--- src/rtl/board_status_mux.sv ---
// Board status viewer: buttons page through NUM_CH status channels shown on 16 LEDs and a 4-digit 7-seg.
// Define STATUS_STICKY_EN to add per-channel sticky capture, cleared by btn_clr.
module board_status_mux #(
    parameter int NUM_CH       = 4,
    parameter int CH_W         = 16,
    parameter int DEBOUNCE_CYC = 100000,
    parameter int SCAN_DIV     = 50000
) (
    input  logic                      clk,
    input  logic                      rst_n,
    input  logic [NUM_CH*CH_W-1:0]    ch_data,
    input  logic                      btn_next,
    input  logic                      btn_prev,
    input  logic                      btn_clr,
    output logic [15:0]               led,
    output logic [6:0]                seg,
    output logic [3:0]                an,
    output logic                      dp,
    output logic [$clog2(NUM_CH)-1:0] page
);
    localparam int PW   = $clog2(NUM_CH);
    localparam int DB_W = $clog2(DEBOUNCE_CYC + 1);
    localparam int SC_W = (SCAN_DIV > 1) ? $clog2(SCAN_DIV) : 1;
`ifdef STATUS_STICKY_EN
    localparam int NBTN = 3;
`else
    localparam int NBTN = 2;
`endif

    function automatic logic [6:0] hex7(input logic [3:0] nib);
        logic [6:0] s;
        case (nib)
            4'h0: s = 7'b1000000;
            4'h1: s = 7'b1111001;
            4'h2: s = 7'b0100100;
            4'h3: s = 7'b0110000;
            4'h4: s = 7'b0011001;
            4'h5: s = 7'b0010010;
            4'h6: s = 7'b0000010;
            4'h7: s = 7'b1111000;
            4'h8: s = 7'b0000000;
            4'h9: s = 7'b0010000;
            4'hA: s = 7'b0001000;
            4'hB: s = 7'b0000011;
            4'hC: s = 7'b1000110;
            4'hD: s = 7'b0100001;
            4'hE: s = 7'b0000110;
            4'hF: s = 7'b0001110;
            default: s = 7'b1111111;
        endcase
        return s;
    endfunction

    logic [NBTN-1:0] btn_raw_s;
    logic [NBTN-1:0] sync1_q, sync2_q, db_q, db_d, press_q, press_d;
    logic [DB_W-1:0] db_cnt_q [NBTN];
    logic [DB_W-1:0] db_cnt_d [NBTN];
    logic [PW-1:0]   page_q, page_d;
    logic [CH_W-1:0] ch_s [NUM_CH];
    logic [CH_W-1:0] disp_q, disp_d;
    logic [15:0]     disp16_s, led_q, led_d;
    logic [SC_W-1:0] scan_q, scan_d;
    logic [1:0]      digit_q, digit_d;
    logic [6:0]      seg_q, seg_d;
    logic [3:0]      an_q, an_d;
    logic            dp_q, dp_d;
    logic            next_s, prev_s;

`ifdef STATUS_STICKY_EN
    logic            clr_s;
    logic [CH_W-1:0] sticky_q [NUM_CH];
    logic [CH_W-1:0] sticky_d [NUM_CH];
    assign btn_raw_s = {btn_clr, btn_prev, btn_next};
    assign clr_s     = press_q[2];
`else
    logic unused_clr_s;
    assign btn_raw_s    = {btn_prev, btn_next};
    assign unused_clr_s = btn_clr;
`endif
    assign next_s = press_q[0];
    assign prev_s = press_q[1];

    // Debounce: flip the accepted level after DEBOUNCE_CYC consecutive disagreeing cycles; rising flip emits a press
    always_comb begin
        for (int i = 0; i < NBTN; i++) begin
            db_d[i]     = db_q[i];
            db_cnt_d[i] = db_cnt_q[i];
            press_d[i]  = 1'b0;
            if (sync2_q[i] != db_q[i]) begin
                if (db_cnt_q[i] == DB_W'(DEBOUNCE_CYC - 1)) begin
                    db_d[i]     = sync2_q[i];
                    db_cnt_d[i] = {DB_W{1'b0}};
                    press_d[i]  = sync2_q[i];
                end else begin
                    db_cnt_d[i] = db_cnt_q[i] + DB_W'(1);
                end
            end else begin
                db_cnt_d[i] = {DB_W{1'b0}};
            end
        end
    end

    // Synchroniser, debounce and press-pulse state
    always_ff @(posedge clk or negedge rst_n) begin
        if (!rst_n) begin
            sync1_q <= {NBTN{1'b0}};
            sync2_q <= {NBTN{1'b0}};
            db_q    <= {NBTN{1'b0}};
            press_q <= {NBTN{1'b0}};
            for (int i = 0; i < NBTN; i++) db_cnt_q[i] <= {DB_W{1'b0}};
        end else begin
            sync1_q <= btn_raw_s;
            sync2_q <= sync1_q;
            db_q    <= db_d;
            press_q <= press_d;
            for (int i = 0; i < NBTN; i++) db_cnt_q[i] <= db_cnt_d[i];
        end
    end

    // Page stepping; simultaneous next and prev cancel out
    always_comb begin
        page_d = page_q;
        if (next_s && !prev_s) begin
            page_d = (page_q == PW'(NUM_CH - 1)) ? PW'(0) : page_q + PW'(1);
        end else if (prev_s && !next_s) begin
            page_d = (page_q == PW'(0)) ? PW'(NUM_CH - 1) : page_q - PW'(1);
        end else begin
            page_d = page_q;
        end
    end

    // Channel unpacking and selection of the value to display
    always_comb begin
        for (int i = 0; i < NUM_CH; i++) ch_s[i] = ch_data[i*CH_W +: CH_W];
`ifdef STATUS_STICKY_EN
        for (int i = 0; i < NUM_CH; i++) begin
            if (clr_s && (page_q == PW'(i))) begin
                sticky_d[i] = ch_s[i];
            end else begin
                sticky_d[i] = sticky_q[i] | ch_s[i];
            end
        end
        disp_d = sticky_q[page_q];
`else
        disp_d = ch_s[page_q];
`endif
    end

`ifdef STATUS_STICKY_EN
    // Sticky capture registers
    always_ff @(posedge clk or negedge rst_n) begin
        if (!rst_n) begin
            for (int i = 0; i < NUM_CH; i++) sticky_q[i] <= {CH_W{1'b0}};
        end else begin
            for (int i = 0; i < NUM_CH; i++) sticky_q[i] <= sticky_d[i];
        end
    end
`endif

    // Digit scan and registered 7-seg / LED output values
    always_comb begin
        disp16_s = 16'(disp_q);
        led_d    = disp16_s;
        scan_d   = scan_q + SC_W'(1);
        digit_d  = digit_q;
        if (scan_q == SC_W'(SCAN_DIV - 1)) begin
            scan_d  = {SC_W{1'b0}};
            digit_d = digit_q + 2'd1;
        end else begin
            digit_d = digit_q;
        end
        an_d  = ~(4'b0001 << digit_q);
        seg_d = hex7(disp16_s[{digit_q, 2'b00} +: 4]);
        dp_d  = (digit_q == 2'(page_q)) ? 1'b0 : 1'b1;
    end

    // Page, display path and scan registers
    always_ff @(posedge clk or negedge rst_n) begin
        if (!rst_n) begin
            page_q  <= PW'(0);
            disp_q  <= {CH_W{1'b0}};
            led_q   <= 16'h0000;
            scan_q  <= {SC_W{1'b0}};
            digit_q <= 2'd0;
            an_q    <= 4'b1111;
            seg_q   <= 7'b1111111;
            dp_q    <= 1'b1;
        end else begin
            page_q  <= page_d;
            disp_q  <= disp_d;
            led_q   <= led_d;
            scan_q  <= scan_d;
            digit_q <= digit_d;
            an_q    <= an_d;
            seg_q   <= seg_d;
            dp_q    <= dp_d;
        end
    end

    assign page = page_q;
    assign led  = led_q;
    assign seg  = seg_q;
    assign an   = an_q;
    assign dp   = dp_q;

endmodule

--- config.mk ---
export PLATFORM = asap7
export DESIGN_NAME = board_status_mux
export DESIGN_NICKNAME = d
export VERILOG_FILES = /design/src/rtl/board_status_mux.sv
export SDC_FILE = /design/constraint.sdc
export NUM_CORES = 1
export LEC_CHECK = 0
export CELL_PAD_IN_SITES_DETAIL_PLACEMENT = 1
export CELL_PAD_IN_SITES_GLOBAL_PLACEMENT = 2
export CORE_MARGIN = 1.2
export CORE_UTILIZATION = 35
export CORNER = TC
export CTS_BUF_LIST = BUFx4_ASAP7_75t_R BUFx8_ASAP7_75t_R
export DETAILED_ROUTE_END_ITERATION = 6
export DONT_BUFFER_PORTS = 1
export PLACE_DENSITY = 0.8
export SKIP_LAST_GASP = 1
export SLEW_MARGIN = 20
export SYNTH_ARGS = -nofsm -noshare
export SYNTH_HDL_FRONTEND = slang
export SYNTH_SLANG_ARGS = --single-unit
--- constraint.sdc ---
# times in ps, capacitances in fF
create_clock -name clk -period 478 [get_ports clk]
set_input_delay 71.7 -clock clk [delete_from_list [all_inputs] [get_ports clk]]
set_output_delay 71.7 -clock clk [all_outputs]
set_load 3 [all_outputs]
==> results of run 1 <==
## cells in the mapped netlist, types with 2 or more instances
cell                     number  area share [%]
AND3x1_ASAP7_75t_R           36             4.1
BUFx3_ASAP7_75t_R             3            0.34
AOI211x1_ASAP7_75t_R          2            0.45
NAND2x1_ASAP7_75t_R          34             3.8
AO211x2_ASAP7_75t_R           5             1.5
OR2x2_ASAP7_75t_R            29             3.3
OR5x1_ASAP7_75t_R             4            0.60
XNOR2x2_ASAP7_75t_R          12             2.5
OA21x2_ASAP7_75t_R           19             2.5
INVx1_ASAP7_75t_R            71             4.0
AO21x1_ASAP7_75t_R           40             4.5
XOR2x2_ASAP7_75t_R           12             2.5
BUFx2_ASAP7_75t_R            17             1.6
DFFASRHQNx1_ASAP7_75t_R     106              52
OR3x1_ASAP7_75t_R            19             2.2
AND2x2_ASAP7_75t_R           53             6.0
NOR2x1_ASAP7_75t_R            9             1.0
OAI21x1_ASAP7_75t_R          10             1.5
OR4x1_ASAP7_75t_R            17             2.2
OA211x2_ASAP7_75t_R           5            0.75
AND4x1_ASAP7_75t_R           11             1.5
## kinds of logic (layout without fill, tap and decap cells)
kind of cell | after synthesis | after routing | synth area share [%]
flip-flops | 106 | 106 | 52.0
other | 1 | 106 | 0.0566
AO/OA/AOI/OAI | 83 | 83 | 11.8
adder cells (fa/ha/maj) | 1 | 1 | 0.170
XOR/XNOR | 25 | 25 | 5.21
buffers and inverters | 91 | 96 | 5.96
AND/OR/NAND/NOR | 213 | 213 | 24.9
## metal layers
metal | wire, µm | global-route usage, % | vias up | share of wire, %
M5 | 66 | 2.68 | 0 | 4.7
M7 | 0 | 0 | - | 0
M2 | 575 | 13.4 | 2672 | 41
M6 | 0 | 0 | 0 | 0
M3 | 685 | 11.7 | 185 | 49
M1 | - | - | 1798 | -
M4 | 82 | 1.64 | 59 | 5.8
## per-stage QoR
step                hold slack, ps  cells
finish                        4.06    738
detailed placement            47.5    716
floorplan                     45.0    625
CTS                           12.4    737
global placement              47.2    716
global route                 0.339    738
## sequential cells by signal, summed over array words and instances, names as in the netlist, 4 cells and up
name,cells
an,4
disp16_s,16
scan_q,16
db_cnt_q,34
seg,7
led,16
## cell type report
| type | count | share of cell area, % |
|---|---|---|
| Multi-Input combinational cell | 322 | 37.6 |
| Clock inverter | 6 | 0.592 |
| Tap cell | 108 | 3.65 |
| Timing Repair Buffer | 9 | 1.35 |
| Inverter | 71 | 3.60 |
| Sequential cell | 106 | 46.6 |
| Clock buffer | 10 | 1.18 |
| Tie cell | 106 | 5.38 |
## final timing paths
kind,end,slack [ps],cells after the start
min in group clk,sync1_q[1]$_DFF_PN0_,17,2
max in group asynchronous,an[1]$_DFF_PN1_,362,2
min,led[11]$_DFF_PN0_,4,1
max reg2reg,db_cnt_q[31]$_DFF_PN0_,132,5
max,page[1],121,2
min reg2reg,sync2_q[0]$_DFF_PN0_,46,1
## power by group through the flow
stage               clock [W]  combinational [W]  sequential [W]
floorplan                   0          0.0000360        0.000189
global placement            0          0.0000376        0.000190
detailed placement          0          0.0000380        0.000190
CTS                  0.000137          0.0000442        0.000185
global route         0.000144          0.0000484        0.000185
finish               0.000132          0.0000452        0.000184
## worst reg2reg max path: stages (launching register included)
cell and delay [ps]:
DFFASRHQNx1_ASAP7_75t_R 81, OR5x1_ASAP7_75t_R 71, OR5x1_ASAP7_75t_R 78, OR3x1_ASAP7_75t_R 48
XOR2x2_ASAP7_75t_R 38, AND2x2_ASAP7_75t_R 19
==> flow_metrics.tcl, run 1 <==
set metrics [dict create \
    power.share.clock_pct 36.6 \
    core.rowCount 54 \
    worst-slew-pin-transition_ps 143 \
    horizontal_extent_of_the_die_um 17.3 \
    syn_inst 520 \
    dieHeight_um 17.3 \
    critPathSlowestCell "DFFASRHQNx1_ASAP7_75t_R" \
    worstSkewPairLatency_ps 68 \
    arrival_ps 286 \
    finalSetupViolCount 0 \
    register_area_um2 40.2 \
    cell_internal_pwr_w 0.000242 \
    highest_achievable_clock_rate_mhz 2800 \
    peakVddDrop_v 0.00116 \
    yosys_register_bits 106 \
    layout.nets 694 \
    critical_path.top_delay_family "buffers and inverters" \
    top_library_cells_by_usage_in_the_layout_fill_and_taps_aside "106 x DFFASRHQNx1_ASAP7_75t_R, 106 x TIEHIx1_ASAP7_75t_R, 71 x INVx1_ASAP7_75t_R" \
    coreArea_um2 216 \
    detail_route.wl_per_cell_um 1.91 \
    hold_violations 0 \
    netlist_area_before_placement_um2 77.3 \
    cts.repair_timing.setup_buffer_count 0 \
    power.net_switching_w 0.000120 \
    timing.critical_path.buf_inv 2 \
    multi_input_area_um2 32.5 \
    vias_in_the_first_global_route 4786 \
    wire_length_of_the_first_global_routing_pass_um 2350 \
    outcome "completed" \
    grt_max_degree 107 \
    detail_placement_hpwl_um 1080 \
    initial_utilization_pct 35.8 \
    cts-htree-levels 3 \
    cap_viol_max_count 0 \
    max_stage_delay_ps 96 \
    cts.sink_count 106 \
    num_antenna_cells 0 \
    post-route-cell-area_um2 86.2 \
    swShare_pct 33.1 \
    critical_path.reg2reg.startpoint "db_cnt_q[17]$_DFF_PN0_" \
    finalCritPeriodShare_pct 74.8 \
    clock_buffer_count_from_cts 9 \
    cp_max_fo 22 \
    fp.dieArea_um2 298 \
    antenna_violating_nets_post_route 0 \
    layout_min_cycle_time_ps 357 \
    num-fill-cells 1277 \
    drv_slew 0 \
    power.combinational.fraction_pct 12.5 \
    critical_path.startpoint_type "flip-flop" \
    p_per_area_nw_per_um2 4200 \
    required_time_of_the_critical_path_ps 406 \
    clockBufferDepth 2 \
    setup_tns_ps 0 \
    power.share.sequential_pct 50.9 \
    place_congestion 0.541 \
    async_flop_share_pct 100 \
    finalClockSkew_ps 5.24 \
    design_power_total_w 0.000362 \
    dpl-instance-area_um2 83.8 \
    initialDrtViolationCount 137 \
    numPortBuffers 0 \
    via_count 4714 \
    cts_tree "built" \
    global_route.overflow_total 0 \
    dr.pass1.iters 3 \
    crit_type "reg2out" \
    post_route_cells_drive_above_1_share_pct 25.9 \
    finalWorstSetupSlack_ps 121 \
    avgViaCountPerCell 6.39 \
    rsz_0062_raised_after_global_routing "no" \
    critical_path.cell_chain "INVx1 > BUFx3" \
    combined_global_route_utilization_of_all_metal_layers_pct 5.98 \
    leakagePower_nw 55.7 \
    ys_warn_count 1 \
    design.portCount 99 \
    drc_errors 0 \
    worst_setup_path_startpoint "page[1]$_DFFE_PN0P_" \
    preCtsSetupSlack_ps 135 \
    hold_buffers 5 \
    clock_tree.root_cell "BUFx4_ASAP7_75t_R" \
    synth_ff_type "DFFASRHQNx1_ASAP7_75t_R" \
    hp-class "in2async" \
    routed_wirelength_um 1410 \
    sequential_cell_area_fraction_in_the_yosys_report_pct 52.0 \
    syn2layout_area_growth_pct 11.6 \
    synth_cell_types 27 \
    cp_capture_type "output pin" \
    postLayoutCoreUtil_pct 40.0 \
    cts.clk_slew.worst_paths_ps 30 \
    timing.max_slew.rel_slack_pct 55.2 \
    syn_avg_cell_area_um2 0.149 \
]
(Power assumes the default switching activity.)
==> run 2: changes to the inputs <==
--- a/config.mk
+++ b/config.mk
@@ -5,6 +5,7 @@
 export SDC_FILE = /design/constraint.sdc
 export NUM_CORES = 1
 export LEC_CHECK = 0
+export ABC_AREA = 1
 export CELL_PAD_IN_SITES_DETAIL_PLACEMENT = 1
 export CELL_PAD_IN_SITES_GLOBAL_PLACEMENT = 2
 export CORE_MARGIN = 1.2
@@ -13,7 +14,7 @@
 export CTS_BUF_LIST = BUFx4_ASAP7_75t_R BUFx8_ASAP7_75t_R
 export DETAILED_ROUTE_END_ITERATION = 6
 export DONT_BUFFER_PORTS = 1
-export PLACE_DENSITY = 0.8
+export PLACE_DENSITY = 0.81
 export SKIP_LAST_GASP = 1
 export SLEW_MARGIN = 20
 export SYNTH_ARGS = -nofsm -noshare
==> constraint.sdc (replaced) <==
# times in ps, capacitances in fF
create_clock -name clk -period 370 [get_ports clk]
set_input_delay 55.5 -clock clk [delete_from_list [all_inputs] [get_ports clk]]
set_output_delay 55.5 -clock clk [all_outputs]
set_load 3 [all_outputs]
==> flow_metrics.tcl, run 2 <==
set metrics [dict create \
    outcome "completed" \
    hold_violations 0 \
    timing.max_slew.rel_slack_pct 21.7 \
    leakagePower_nw 64.7 \
    setup_tns_ps 0 \
    vias_in_the_first_global_route 5336 \
    cp_max_fo 22 \
    clock_tree.root_cell "BUFx4_ASAP7_75t_R" \
    initial_utilization_pct 35.8 \
    arrival_ps 247 \
    via_count 5273 \
    grt_max_degree 107 \
    finalWorstSetupSlack_ps 67.3 \
    p_per_area_nw_per_um2 4940 \
    routed_wirelength_um 1660 \
    detail_route.wl_per_cell_um 1.96 \
    synth_cell_types 34 \
    finalCritPeriodShare_pct 81.8 \
    synth_area_leader_cell "DFFASRHQNx1_ASAP7_75t_R" \
    antenna_violating_nets_post_route 0 \
    worstSkewPairLatency_ps 71 \
    worst-slew-pin-transition_ps 251 \
    syn_inst 609 \
    num_antenna_cells 0 \
    rsz_0062_raised_after_global_routing "no" \
    layout.nets 800 \
    dieHeight_um 18.1 \
    number_of_flip_flops_in_the_largest_register 34 \
    horizontal_extent_of_the_die_um 18.1 \
    hp-class "in2reg" \
    fp.dieArea_um2 327 \
    core.rowCount 57 \
    top_library_cells_by_usage_in_the_layout_fill_and_taps_aside "106 x DFFASRHQNx1_ASAP7_75t_R, 106 x TIEHIx1_ASAP7_75t_R, 105 x INVx1_ASAP7_75t_R" \
    detail_placement_hpwl_um 1290 \
    numPortBuffers 0 \
    cts.clk_slew.worst_paths_ps 32 \
    initialDrtViolationCount 104 \
    area_contributors_post_synth "DFFASRHQNx1_ASAP7_75t_R 47%, NOR2x1_ASAP7_75t_R 7.4%, NAND2x1_ASAP7_75t_R 5.9%" \
    instances_no_fill 850 \
    avgViaCountPerCell 6.20 \
    preCtsSetupSlack_ps 70.1 \
    coreArea_um2 240 \
    post_route_cells_drive_above_1_share_pct 20.1 \
    synth_ff_type "DFFASRHQNx1_ASAP7_75t_R" \
    clockBufferDepth 2 \
    cts-htree-levels 3 \
    post-place-cells 816 \
    finalClockSkew_ps 6.28 \
    crit_type "reg2out" \
    clock_buffer_count_from_cts 9 \
    place_congestion 0.549 \
    most_numerous_cell_in_the_yosys_netlist "DFFASRHQNx1_ASAP7_75t_R" \
    ys_warn_count 1 \
    layout_min_cycle_time_ps 303 \
    synthDominantCellAreaShare_pct 46.7 \
    required_time_of_the_critical_path_ps 315 \
    highest_achievable_clock_rate_mhz 3300 \
    registers.top_by_ff_count "db_cnt_q" \
    cts.sink_count 106 \
    cp_capture_type "output pin" \
    critical_path.startpoint_type "flip-flop" \
    async_flop_share_pct 100 \
    syn_avg_cell_area_um2 0.141 \
    sequential_cell_area_fraction_in_the_yosys_report_pct 46.7 \
    dr.pass1.iters 3 \
    global_route.overflow_total 0 \
    design.portCount 99 \
    cts_tree "built" \
    drc_errors 0 \
    yosys_register_bits 106 \
    syn2layout_area_growth_pct 11.2 \
    design_power_total_w 0.000473 \
    combined_global_route_utilization_of_all_metal_layers_pct 6.34 \
    wire_length_of_the_first_global_routing_pass_um 2670 \
    synth_top_cells_by_count "106 x DFFASRHQNx1_ASAP7_75t_R, 105 x INVx1_ASAP7_75t_R, 73 x NOR2x1_ASAP7_75t_R" \
    netlist_area_before_placement_um2 86.1 \
    finalSetupViolCount 0 \
    cap_viol_max_count 0 \
    drv_slew 0 \
    peakVddDrop_v 0.00204 \
]
-- run 2: worst paths after layout --
kind	to	cells past startpoint	slack (ps)	startpoint
worst max-delay path	page[0]	2	67	page[0]$_DFFE_PN0P_
worst min-delay path	disp16_s[8]$_DFF_PN0_	2	3	ch_data[8]
worst max register to register	seg[5]$_DFF_PN1_	7	70	digit_q[0]$_DFFE_PN0P_
worst min register to register	sync2_q[0]$_DFF_PN0_	1	46	sync1_q[0]$_DFF_PN0_
max in group asynchronous	db_cnt_q[32]$_DFF_PN0_	2	276	rst_n
min in group asynchronous	led[8]$_DFF_PN0_	2	9	rst_n
-- run 2: area by class of cell --
| cell class | count | area [µm²] |
|---|---|---|
| Multi-Input combinational cell | 376 | 38.4 |
| Tap cell | 114 | 3.32 |
| Clock buffer | 10 | 1.09 |
| Sequential cell | 106 | 40.2 |
| Clock inverter | 6 | 0.816 |
| Inverter | 109 | 5.31 |
| Fill cell | 1468 | 144 |
| Tie cell | 106 | 4.64 |
| Timing Repair Buffer | 23 | 1.91 |
-- run 2: power by group --
part	leakage, nW	switching, W	total [W]	internal [W]
combinational	45.6	0.0000365	0.0000513	0.0000148
sequential	17.0	0.00000567	0.000237	0.000231
clock	2.05	0.000121	0.000185	0.0000633
total	64.7	0.000163	0.000473	0.000309
-- run 2: kinds of logic after synthesis --
kind of cell | Yosys count | share of synthesized area (%)
AOI/OAI and AO/OA | 131 | 15.7
other | 1 | 0.0508
xor gates and xnor gates | 22 | 4.10
and+or+nand+nor | 223 | 24.8
DFF | 106 | 46.7
buffers and inverters | 126 | 8.64
-- run 2: layer usage --
| metal | part of all wire (%) | routed length [µm] | GRT usage [%] | vias to the layer above |
|---|---|---|---|---|
| M1 | - | - | - | 2038 |
| M4 | 6.4 | 106 | 2.10 | 68 |
| M7 | 0 | 0 | 0 | - |
| M3 | 51 | 842 | 13.3 | 197 |
| M5 | 4.8 | 79 | 2.28 | 0 |
| M2 | 38 | 635 | 13.4 | 2970 |
| M6 | 0 | 0 | 0 | 0 |
-- run 2: what timing repair did --
item | CTS | global route
hold buffers | 7 | 11
endpoints found under the hold margin | 108 | 21
setup buffers | 0 | 0
-- run 2: through the flow --
step           cell area, µm²  hold slack (ps)  utilization (%)
2_1_floorplan            90.7             28.8                -
3_3_place_gp             92.4             38.2             38.5
3_5_place_dp             92.4             38.2             38.5
4_1_cts                  94.9           0.0827             39.5
5_1_grt                  95.7           0.0128             39.8
6_report                 95.7             3.28             39.8
-- run 2: worst max-delay path: stages (launching register included) --
cell and delay, ps:
DFFASRHQNx1_ASAP7_75t_R 66, INVx1_ASAP7_75t_R 61, BUFx6f_ASAP7_75t_R 44
==> run 3: changes to the inputs <==
--- a/config.mk
+++ b/config.mk
@@ -5,7 +5,7 @@
 export SDC_FILE = /design/constraint.sdc
 export NUM_CORES = 1
 export LEC_CHECK = 0
-export ABC_AREA = 1
+export ABC_AREA = 0
 export CELL_PAD_IN_SITES_DETAIL_PLACEMENT = 1
 export CELL_PAD_IN_SITES_GLOBAL_PLACEMENT = 2
 export CORE_MARGIN = 1.2
@@ -14,7 +14,7 @@
 export CTS_BUF_LIST = BUFx4_ASAP7_75t_R BUFx8_ASAP7_75t_R
 export DETAILED_ROUTE_END_ITERATION = 6
 export DONT_BUFFER_PORTS = 1
-export PLACE_DENSITY = 0.81
+export PLACE_DENSITY = 0.83
 export SKIP_LAST_GASP = 1
 export SLEW_MARGIN = 20
 export SYNTH_ARGS = -nofsm -noshare
==> constraint.sdc (replaced) <==
# times in ps, capacitances in fF
create_clock -name clk -period 270 [get_ports clk]
set_input_delay 40.5 -clock clk [delete_from_list [all_inputs] [get_ports clk]]
set_output_delay 40.5 -clock clk [all_outputs]
set_load 3 [all_outputs]
==> flow_metrics.tcl, run 3 (synthesis results as in run 1) <==
set metrics [dict create \
    global_route.overflow_total 0 \
    drc_errors 0 \
    preCtsSetupSlack_ps -19.5 \
    ff2ff_path_depth 6 \
    antenna_violating_nets_post_route 0 \
    gr-usage-m3_pct 12.4 \
    top_library_cells_by_usage_in_the_layout_fill_and_taps_aside "106 x DFFASRHQNx1_ASAP7_75t_R, 106 x TIEHIx1_ASAP7_75t_R, 70 x INVx1_ASAP7_75t_R" \
    core.rowCount 54 \
    clock_tree.root_cell "BUFx4_ASAP7_75t_R" \
    power.share.clock_pct 37.7 \
    dr.pass1.iters 4 \
    cp_max_fo 4 \
    leakagePower_nw 72.6 \
    place_congestion 0.551 \
    registers.top_by_ff_count "db_cnt_q" \
    worstSkewPairLatency_ps 68 \
    drv_slew 0 \
    dpl-instance-area_um2 88.4 \
    m2_usage_pct 13.8 \
    post_route_cells_drive_above_1_share_pct 35.7 \
    cts.clk_slew.worst_paths_ps 30 \
    clockBufferDepth 2 \
    routed_wirelength_um 1520 \
    timing.max_slew.rel_slack_pct 24.1 \
    horizontal_extent_of_the_die_um 17.3 \
    cap_viol_max_count 0 \
    power.share.sequential_pct 48.8 \
    worst_hold_slack_ps -1.30 \
    finalClockSkew_ps 5.09 \
    initialDrtViolationCount 101 \
    num_antenna_cells 0 \
    cts-htree-levels 3 \
    peakVddDrop_v 0.00238 \
    critical_path.reg2reg.startpoint "db_cnt_q[21]$_DFF_PN0_" \
    crit_type "reg2reg" \
    hold_violations 2 \
    failed_checks "hold timing, setup timing" \
    layout.nets 784 \
    via_count 5040 \
    fp.dieArea_um2 298 \
    crit-reg2reg-capture "db_cnt_q[29]$_DFF_PN0_" \
    vias_in_the_first_global_route 5019 \
    coreArea_um2 216 \
    dieHeight_um 17.3 \
    swShare_pct 32.1 \
    number_of_flip_flops_in_the_largest_register 34 \
    setup.reg_to_reg.worst_slack_ps -19 \
    arrival_ps 342 \
    power.net_switching_w 0.000214 \
    design_power_total_w 0.000666 \
    grt_util_m4_pct 2.23 \
    cts_tree "built" \
    postLayoutCoreUtil_pct 43.9 \
    wire_length_of_the_first_global_routing_pass_um 2450 \
    required_time_of_the_critical_path_ps 323 \
    detail_placement_hpwl_um 1130 \
    setup_tns_ps -77.4 \
    finalCritPeriodShare_pct 107 \
    layout_min_cycle_time_ps 289 \
    avgViaCountPerCell 6.09 \
    syn2layout_area_growth_pct 22.4 \
    combined_global_route_utilization_of_all_metal_layers_pct 6.24 \
    detail_route.wl_per_cell_um 1.83 \
    highest_achievable_clock_rate_mhz 3460 \
    cts.sink_count 106 \
    critical_path.startpoint_type "flip-flop" \
    rsz_0062_raised_after_global_routing "yes" \
    post-route-cell-area_um2 94.6 \
    finalSetupViolCount 12 \
    finalWorstSetupSlack_ps -19.0 \
    grt_max_degree 107 \
    hp-class "in2async" \
    outcome "finished with violations" \
    clock_buffer_count_from_cts 9 \
    design.portCount 99 \
    p_per_area_nw_per_um2 7040 \
    initial_utilization_pct 35.8 \
    power.combinational.fraction_pct 13.5 \
    cell_internal_pwr_w 0.000452 \
    worst-slew-pin-transition_ps 243 \
    numPortBuffers 0 \
    grt_most_used_layer "M2" \
    cp_capture_type "flip-flop" \
]
[run 3: timing repair]
item,CTS,global route
setup buffers,7,12
setup endpoints to repair,11,19
hold endpoints to repair,124,0
hold buffers,26,0
pin swaps,9,13
cloned,0,2
[run 3: power groups by stage]
stage	clock (W)	sequential, W	combinational [W]
2_1_floorplan	0	0.000335	0.0000639
6_report	0.000251	0.000325	0.0000901
4_1_cts	0.000258	0.000325	0.0000891
5_1_grt	0.000272	0.000325	0.0000963
3_3_place_gp	0	0.000335	0.0000719
3_5_place_dp	0	0.000335	0.0000728
[run 3: worst max-delay path by stage]
stage                            from                     end  slack [ps]  depth (start not counted)
2_1_floorplan  db_cnt_q[18]$_DFF_PN0_  db_cnt_q[31]$_DFF_PN0_         -43                          6
4_1_cts        db_cnt_q[21]$_DFF_PN0_  db_cnt_q[29]$_DFF_PN0_         -19                          6
6_report       db_cnt_q[21]$_DFF_PN0_  db_cnt_q[29]$_DFF_PN0_         -19                          6
3_3_place_gp   db_cnt_q[21]$_DFF_PN0_  db_cnt_q[29]$_DFF_PN0_         -17                          6
3_5_place_dp   db_cnt_q[21]$_DFF_PN0_  db_cnt_q[29]$_DFF_PN0_         -19                          6
5_1_grt        db_cnt_q[21]$_DFF_PN0_  db_cnt_q[29]$_DFF_PN0_         -30                          6
[run 3: metal layers]
metal / routed length (µm) / up-vias / share of wire, %
M7: 0 / - / 0
M6: 0 / 0 / 0
M5: 47 / 0 / 3.1
M4: 108 / 49 / 7.1
M3: 742 / 217 / 49
M2: 619 / 2797 / 41
M1: - / 1977 / -
[run 3: per-stage QoR]
step / hold slack [ps] / instances
after floorplan: 13.8 / 625
after global placement: 26.4 / 765
after detailed placement: 26.5 / 765
after CTS: 2.80 / 814
after global routing: 0.0445 / 828
final: -1.30 / 828
[run 3: area by class of cell]
cell class	instances	area, µm²
Clock buffer	11	1.27
Inverter	71	3.18
Tap cell	108	3.15
Multi-Input combinational cell	323	33.0
Fill cell	1348	121
Sequential cell	106	40.2
Clock inverter	5	0.656
Tie cell	106	4.64
Timing Repair Buffer	98	8.60
[run 3: critical path, stage by stage (launching register included)]
cell and delay (ps):
DFFASRHQNx1_ASAP7_75t_R 65, OR5x1_ASAP7_75t_R 53, OR5x1_ASAP7_75t_R 50, BUFx6f_ASAP7_75t_R 24, OR4x1_ASAP7_75t_R 43, NAND2x1_ASAP7_75t_R 13
AND3x1_ASAP7_75t_R 26
